--- src/rtl/booth16_mul_ctrl.sv ---
// booth16_mul_ctrl
//   Sequencing FSM for a radix-16 Booth multiplier datapath. Accepts an
//   operand request, then steps the datapath through ITERS Booth digits,
//   one per cycle. After that it holds the finished product for the
//   consumer until the consumer takes it. Operand and product data never
//   pass through this block.
//
//   state | meaning
//   ------+------------------------------------------------------------
//   IDLE  | ready for a request; load/acc_clr follow in_valid_i
//   RUN   | accumulating Booth digit cnt_q (0..ITERS-1), acc_en high
//   DONE  | product final, out_valid_o held until out_ready_i
//
// Ports
//   clk_i          clock, rising edge
//   rst_n_i        asynchronous active-low reset
//   in_valid_i     requester presents operands
//   in_ready_o     controller can accept a request (IDLE)
//   out_valid_o    accumulator holds the final product (DONE)
//   out_ready_i    consumer takes the product
//   load_o         load multiplier shift reg + multiplicand reg, clear last_bit
//   acc_clr_o      synchronous accumulator clear
//   acc_en_o       add current Booth partial product into accumulator
//   digit_idx_o    Booth digit being consumed (weight 16^idx), 0 outside RUN
//   last_digit_o   this acc_en cycle consumes digit ITERS-1
//   busy_o         state is not IDLE

module booth16_mul_ctrl #(
   parameter  int WIDTH = 32,
   localparam int ITERS = WIDTH / 4,
   localparam int CW    = $clog2(ITERS)
) (
   input  logic          clk_i,
   input  logic          rst_n_i,
   input  logic          in_valid_i,
   output logic          in_ready_o,
   output logic          out_valid_o,
   input  logic          out_ready_i,
   output logic          load_o,
   output logic          acc_clr_o,
   output logic          acc_en_o,
   output logic [CW-1:0] digit_idx_o,
   output logic          last_digit_o,
   output logic          busy_o
);

   typedef enum logic [1:0] {
      IDLE = 2'd0,
      RUN  = 2'd1,
      DONE = 2'd2
   } state_t;

   localparam logic [CW-1:0] LAST_CNT = CW'(ITERS - 1);

   state_t        state_q, state_d;
   logic [CW-1:0] cnt_q, cnt_d;

   always_ff @(posedge clk_i or negedge rst_n_i) begin
      if (!rst_n_i) begin
         state_q <= IDLE;
         cnt_q   <= '0;
      end else begin
         state_q <= state_d;
         cnt_q   <= cnt_d;
      end
   end

   always_comb begin
      state_d      = state_q;
      cnt_d        = cnt_q;
      in_ready_o   = 1'b0;
      out_valid_o  = 1'b0;
      load_o       = 1'b0;
      acc_clr_o    = 1'b0;
      acc_en_o     = 1'b0;
      digit_idx_o  = '0;
      last_digit_o = 1'b0;
      busy_o       = 1'b1;

      unique case (state_q)
         IDLE: begin
            in_ready_o = 1'b1;
            busy_o     = 1'b0;
            // Mealy so the datapath captures operands on the accept edge;
            // gated by reset so nothing is loaded while reset is held.
            load_o     = in_valid_i & rst_n_i;
            acc_clr_o  = in_valid_i & rst_n_i;
            cnt_d      = '0;
            if (in_valid_i) begin
               state_d = RUN;
            end
         end

         RUN: begin
            acc_en_o     = 1'b1;
            digit_idx_o  = cnt_q;
            last_digit_o = (cnt_q == LAST_CNT);
            if (cnt_q == LAST_CNT) begin
               cnt_d   = '0;
               state_d = DONE;
            end else begin
               cnt_d = cnt_q + 1'b1;
            end
         end

         DONE: begin
            out_valid_o = 1'b1;
            // Exit always passes through IDLE, so no accept in this cycle.
            if (out_ready_i) begin
               state_d = IDLE;
            end
         end

         default: begin
            state_d = IDLE;
            cnt_d   = '0;
         end
      endcase
   end

endmodule
--- config.mk ---
export PLATFORM = ihp-sg13g2
export DESIGN_NAME = booth16_mul_ctrl
export DESIGN_NICKNAME = d
export VERILOG_FILES = /design/src/rtl/booth16_mul_ctrl.sv
export SDC_FILE = /design/constraint.sdc
export NUM_CORES = 1
export LEC_CHECK = 0
export ABC_AREA = 0
export BUFFER_PORTS_ARGS = -buffer_cell sg13g2_buf_4
export CAP_MARGIN = 30
export CORE_AREA = 18 18 81 84
export CTS_CLUSTER_SIZE = 8
export DETAILED_ROUTE_END_ITERATION = 6
export DIE_AREA = 0 0 99 102
export PLACE_DENSITY_LB_ADDON = 0.1
export RECOVER_POWER = 25
export SLEW_MARGIN = 20
export SYNTH_ARGS = -nofsm -noshare
export SYNTH_HDL_FRONTEND = slang
export SYNTH_SLANG_ARGS = --single-unit
--- constraint.sdc ---
create_clock -name clk_i -period 0.8 [get_ports clk_i]
set_input_delay 0.04 -clock clk_i [delete_from_list [all_inputs] [get_ports clk_i]]
set_output_delay 0.04 -clock clk_i [all_outputs]
set_load 0.005 [all_outputs]
==> results.toml, run 1 <==
[status]
outcome = "complete, no violations"

[clocking]
path_clk_slew_ps = 40
h-tree-depth = 1
cts_tree = "built"
numCtsBuffers = 3
clock_sinks = 5
worstSkewPairLatency_ps = 140
clock_path_buffers = 2
cts_root_buf = "buf_2"
hold_buffers = 0

[floorplan]
io_pins = 14
die-area_um2 = 10100
die_w_um = 99
core_region_area_um2 = 4010
core.rowCount = 17
fp.dieH_um = 102
initial_core_util = 0.125
taps = 0

[detailed_routing]
wl_per_cell_um = 21.9
drtPass1Iterations = 2
route.vias.total = 294
drt.antenna.violating_nets = 0
via_per_inst = 5.16
route.detailed.drc = 0
drt_wl_total_mm = 1.25
drt_iter0_drc = 18

[synth]
ys_seq_area_frac = 0.489
synthFlopType = "dfrbpq_1"
synth_area_per_cell_um2 = 14.7
syn-num-nets = 38
ys_seq_elements = 5
postSynthCellCount = 34
ys_types = 17
yosys_warnings = 1
syn-cell-area_um2 = 501

[sta]
finalCritPeriodShare = 0.983
setup_ws_ps = 13.9
hold_violations = 0
fmax_ghz = 1.27
worstMarginPinSlew_ps = 97.4
max_slew_margin = 0.961
rsz0062_at_grt = "true"
final_max_slew_viol_count = 0
final.setup_skew_ps = 5.76
drv_fanout = 0
timing.setup.tns_ps = 0
setup_viol = 0
whs_ps = 98.1
fin_crit_ps = 786

[pwr]
power_frac_comb = 0.476
power_uw = 1330
seqPwrFrac = 0.416
power_density_nw_per_um2 = 1650
swShare = 0.299
clockPowerShare = 0.108
internal_power_uw = 930
ir_drop_mv = 5.43
power.switching_uw = 396
leakagePower_uw = 0.202

[global_routing]
first_global_vias = 326
grt_pass1_wl_mm = 2.04
gr-usage-all-layers = 0.0201
grt_max_degree = 7
antenna_found_initial = 0
grt_overflow_total = 0

[critical_path]
endpoint_kind = "primary output"
worstSetupPathType = "register to primary output"
path_max_fanout = 3
reg2reg_from = "state_q[1]"
cp.arrival_ps = 750
r2r_cells = 5
r2r_slack_ps = 50
r2r_end = "cnt_q[1]"
cp.required_ps = 760
start_kind = "register"

[job]
cap_violations = 0

[cells_and_area]
layout_common_cells = "buf_4 (11), buf_1 (6), nor2_1 (5)"
syn2layout_area_growth_pct = 60.1
final_common_cell = "buf_4"
insertedDiodeCount = 0
layout-drive-gt1-share = 0.491
nets = 62

[placement]
hpwlAfterDp_mm = 1.04
io_buffers = 13
gp_congestion = 0.506
dpl_worst_slack_ps = 96.1

[worst_hold_path]
hp-class = "primary input to async pin"
## timing repair
action                     in CTS  in global routing
setup endpoints to repair       3                  6
hold endpoints to repair        0                  0
gates resized for setup         6                  4
pin swaps                       1                  2
gates cloned                    0                  0
setup buffers                   4                  2
## cells by family after synthesis
group                  after synthesis  synth area share
AND/OR/NAND/NOR                     16             0.301
buffers and inverters                7            0.0906
AO/OA/AOI/OAI                        5            0.0906
flip-flops                           5             0.489
XOR/XNOR                             1            0.0290
## how the worst max path moves through the flow
stage                     from          to  slack [ps]  cells past startpoint
floorplan           state_q[1]  state_q[1]         150                      3
global placement    state_q[1]  state_q[1]         100                      3
detailed placement  state_q[1]  state_q[1]         100                      3
CTS                 state_q[1]   acc_clr_o        -0.3                      4
global route        state_q[0]   acc_clr_o         -40                      4
finish              state_q[0]   acc_clr_o          10                      4
## cells in the mapped netlist, types with 3 or more instances
cell type	instances	area, um^2
dfrbpq_1	5	245
inv_1	5	27.2
o21ai_1	4	36.3
nand2_1	3	21.8
nor2_1	5	36.3
## metal layers
layer | wire [um] | up-vias | part of all wire | track usage
Metal2 | 466 | 137 | 0.37 | 0.0390
Metal4 | 0 | 0 | 0 | 0
Metal3 | 784 | 0 | 0.63 | 0.0409
Metal5 | 0 | - | 0 | 0
Metal1 | - | 157 | - | -
## through the flow
stage	cells	instance area, um^2	utilization
final	57	802	0.200
after global routing	57	802	0.200
after CTS	55	775	0.193
after detailed placement	47	689	0.172
after global placement	47	689	0.172
after floorplan	34	501	-
## power by group through the flow
stage               Sequential, uW  Clock [uW]  Combinational (uW)
global placement               558           0                 555
global route                   567         159                 709
finish                         551         144                 631
CTS                            551         148                 606
floorplan                      530           0                 269
detailed placement             552           0                 552
## layout make-up
| class | count | area, um^2 |
|---|---|---|
| fill | 305 | 3210 |
| clock buffer | 3 | 27.2 |
| clock inverter | 1 | 5.44 |
| sequential | 5 | 249 |
| timing repair buffer | 20 | 259 |
| multi-input combinational | 22 | 220 |
| inverter | 6 | 41.7 |
## sequential cells by signal, summed over array words and instances, names as in the netlist
register and flops:
cnt_q 3, state_q 2
## worst max-delay path, cell delays in order, from the launching register on
cell and delay (ps):
dfrbpq_2 200, or2_2 140, inv_2 30, and3_2 150, buf_8 80
Power figures use the tool's default switching activity.
==> run 2, diff against run 1 <==
- CTS_BUF_LIST: not set -> sg13g2_buf_4 sg13g2_buf_8
==> results.toml, run 2 (same netlist as run 1, synthesis figures left out) <==
[sta]
final_max_slew_viol_count = 0
rsz0062_at_grt = "true"
finalCritPeriodShare = 1.02
drv_fanout = 0
fin_crit_ps = 812
worstMarginPinSlew_ps = 96.2
setup_viol = 2
fmax_ghz = 1.23
max_slew_margin = 0.962
setup_ws_ps = -12.4
final.setup_skew_ps = 4.10
hold_violations = 0

[cells_and_area]
nets = 61
largest_register = "cnt_q"
layout-drive-gt1-share = 0.482
final_common_cell = "buf_4"
layout_common_cells = "buf_4 (13), nor2_1 (5), buf_1 (5)"
insertedDiodeCount = 0
fin_util = 0.203
fillers = 301
syn2layout_area_growth_pct = 62.7
largestRegisters = "cnt_q x3, state_q x2"
largest_reg_flops = 3

[floorplan]
initial_core_util = 0.125
die_w_um = 99
taps = 0
io_pins = 14
fp.dieH_um = 102
core.rowCount = 17
die-area_um2 = 10100
core_region_area_um2 = 4010

[critical_path]
worst_path_max_delay_cell = "dfrbpq_2"
worstPathCellList = "or2_2, inv_2, and3_2, buf_8"
slowest_delay_ps = 190
path_buf_inv = 2
path_max_fanout = 3
start_kind = "register"
worstSetupPathType = "register to primary output"
endpoint_kind = "primary output"
critPathLaunch = "state_q[0]"
cp.arrival_ps = 770
critPathTopFamily = "simple AND/OR/NAND/NOR gates"
cp.required_ps = 760
reg2reg_from = "state_q[1]"

[clocking]
numCtsBuffers = 3
worstSkewPairLatency_ps = 160
path_clk_slew_ps = 30
clock_path_buffers = 2
cts_tree = "built"
clock_sinks = 5
cts_root_buf = "buf_4"
h-tree-depth = 1

[detailed_routing]
wl_per_cell_um = 21.9
route.vias.total = 288
dr_wl_metal3_um = 769
drt_wl_total_mm = 1.23
drtPass1Iterations = 2
route.detailed.drc = 0
drt.antenna.violating_nets = 0
wl_metal4_um = 0
drt-metal2-wl_um = 459
via_per_inst = 5.14
drt_iter0_drc = 12

[pwr]
swShare = 0.284
clockPowerShare = 0.150
power_uw = 1410
leakagePower_uw = 0.202
seqPwrFrac = 0.390
internal_power_uw = 1010
power.switching_uw = 401
power_density_nw_per_um2 = 1730
power_frac_comb = 0.459
ir_drop_mv = 3.35

[placement]
hpwlAfterDp_mm = 1.04
dpl_worst_slack_ps = 96.1
gp_congestion = 0.506
io_buffers = 13

[worst_hold_path]
hp-class = "primary input to async pin"

[job]
cap_violations = 0

[global_routing]
grt_pass1_wl_mm = 2.04
grt_max_degree = 7
gr-usage-all-layers = 0.0202
first_global_vias = 326
antenna_found_initial = 0
grt_overflow_total = 0

[status]
outcome = "finished, violations left"
violations = "setup timing"
## run 2: changes by cell type in the layout (fill, tap and decap cells not counted), sizes merged
cell,previous run,this run
buf,23,22
## run 2: repair_timing
item / CTS / global route
hold buffers: 0 / 0
hold endpoints to repair: 0 / 0
setup endpoints to repair: 3 / 7
setup buffers: 3 / 2
gates resized for setup: 2 / 8
pin swaps: 1 / 3
## run 2: per-stage QoR
step | cell area (um^2) | hold WS (ps) | setup TNS, ps | std cells
2_1_floorplan | 501 | 137 | 0 | 34
3_3_place_gp | 689 | 253 | 0 | 47
3_5_place_dp | 689 | 252 | 0 | 47
4_1_cts | 764 | 86.2 | -32.8 | 54
5_1_grt | 815 | 87.6 | -126 | 56
6_report | 815 | 83.7 | -24.7 | 56
## run 2: cell type report
cell class	instances	area, um^2	share of cell area
Timing Repair Buffer	19	261	0.321
Sequential cell	5	249	0.305
Multi-Input combinational cell	22	214	0.263
Clock buffer	3	43.5	0.0535
Inverter	6	41.7	0.0512
Clock inverter	1	5.44	0.00668
## run 2: per-layer routing
layer,part of all wire,vias to the layer above,global-route usage
Metal5,0,-,0
Metal3,0.63,0,0.0424
Metal4,0,0,0
Metal2,0.37,131,0.0376
Metal1,-,157,-
## run 2: power groups by stage
| stage | registers, uW | clock network, uW | logic, uW |
|---|---|---|---|
| 2_1_floorplan | 530 | 0 | 269 |
| 3_3_place_gp | 558 | 0 | 555 |
| 3_5_place_dp | 552 | 0 | 552 |
| 4_1_cts | 553 | 215 | 585 |
| 5_1_grt | 568 | 229 | 729 |
| 6_report | 552 | 212 | 649 |
## run 2: path summary, 6_finish.rpt
kind	cells past startpoint	slack, ps	end
min reg2reg	1	260	state_q[0]
min	1	80	state_q[0]
max reg2reg	5	60	cnt_q[1]
max	4	-10	acc_clr_o
min in group clk_i	3	90	state_q[0]
max in group asynchronous	1	690	cnt_q[1]
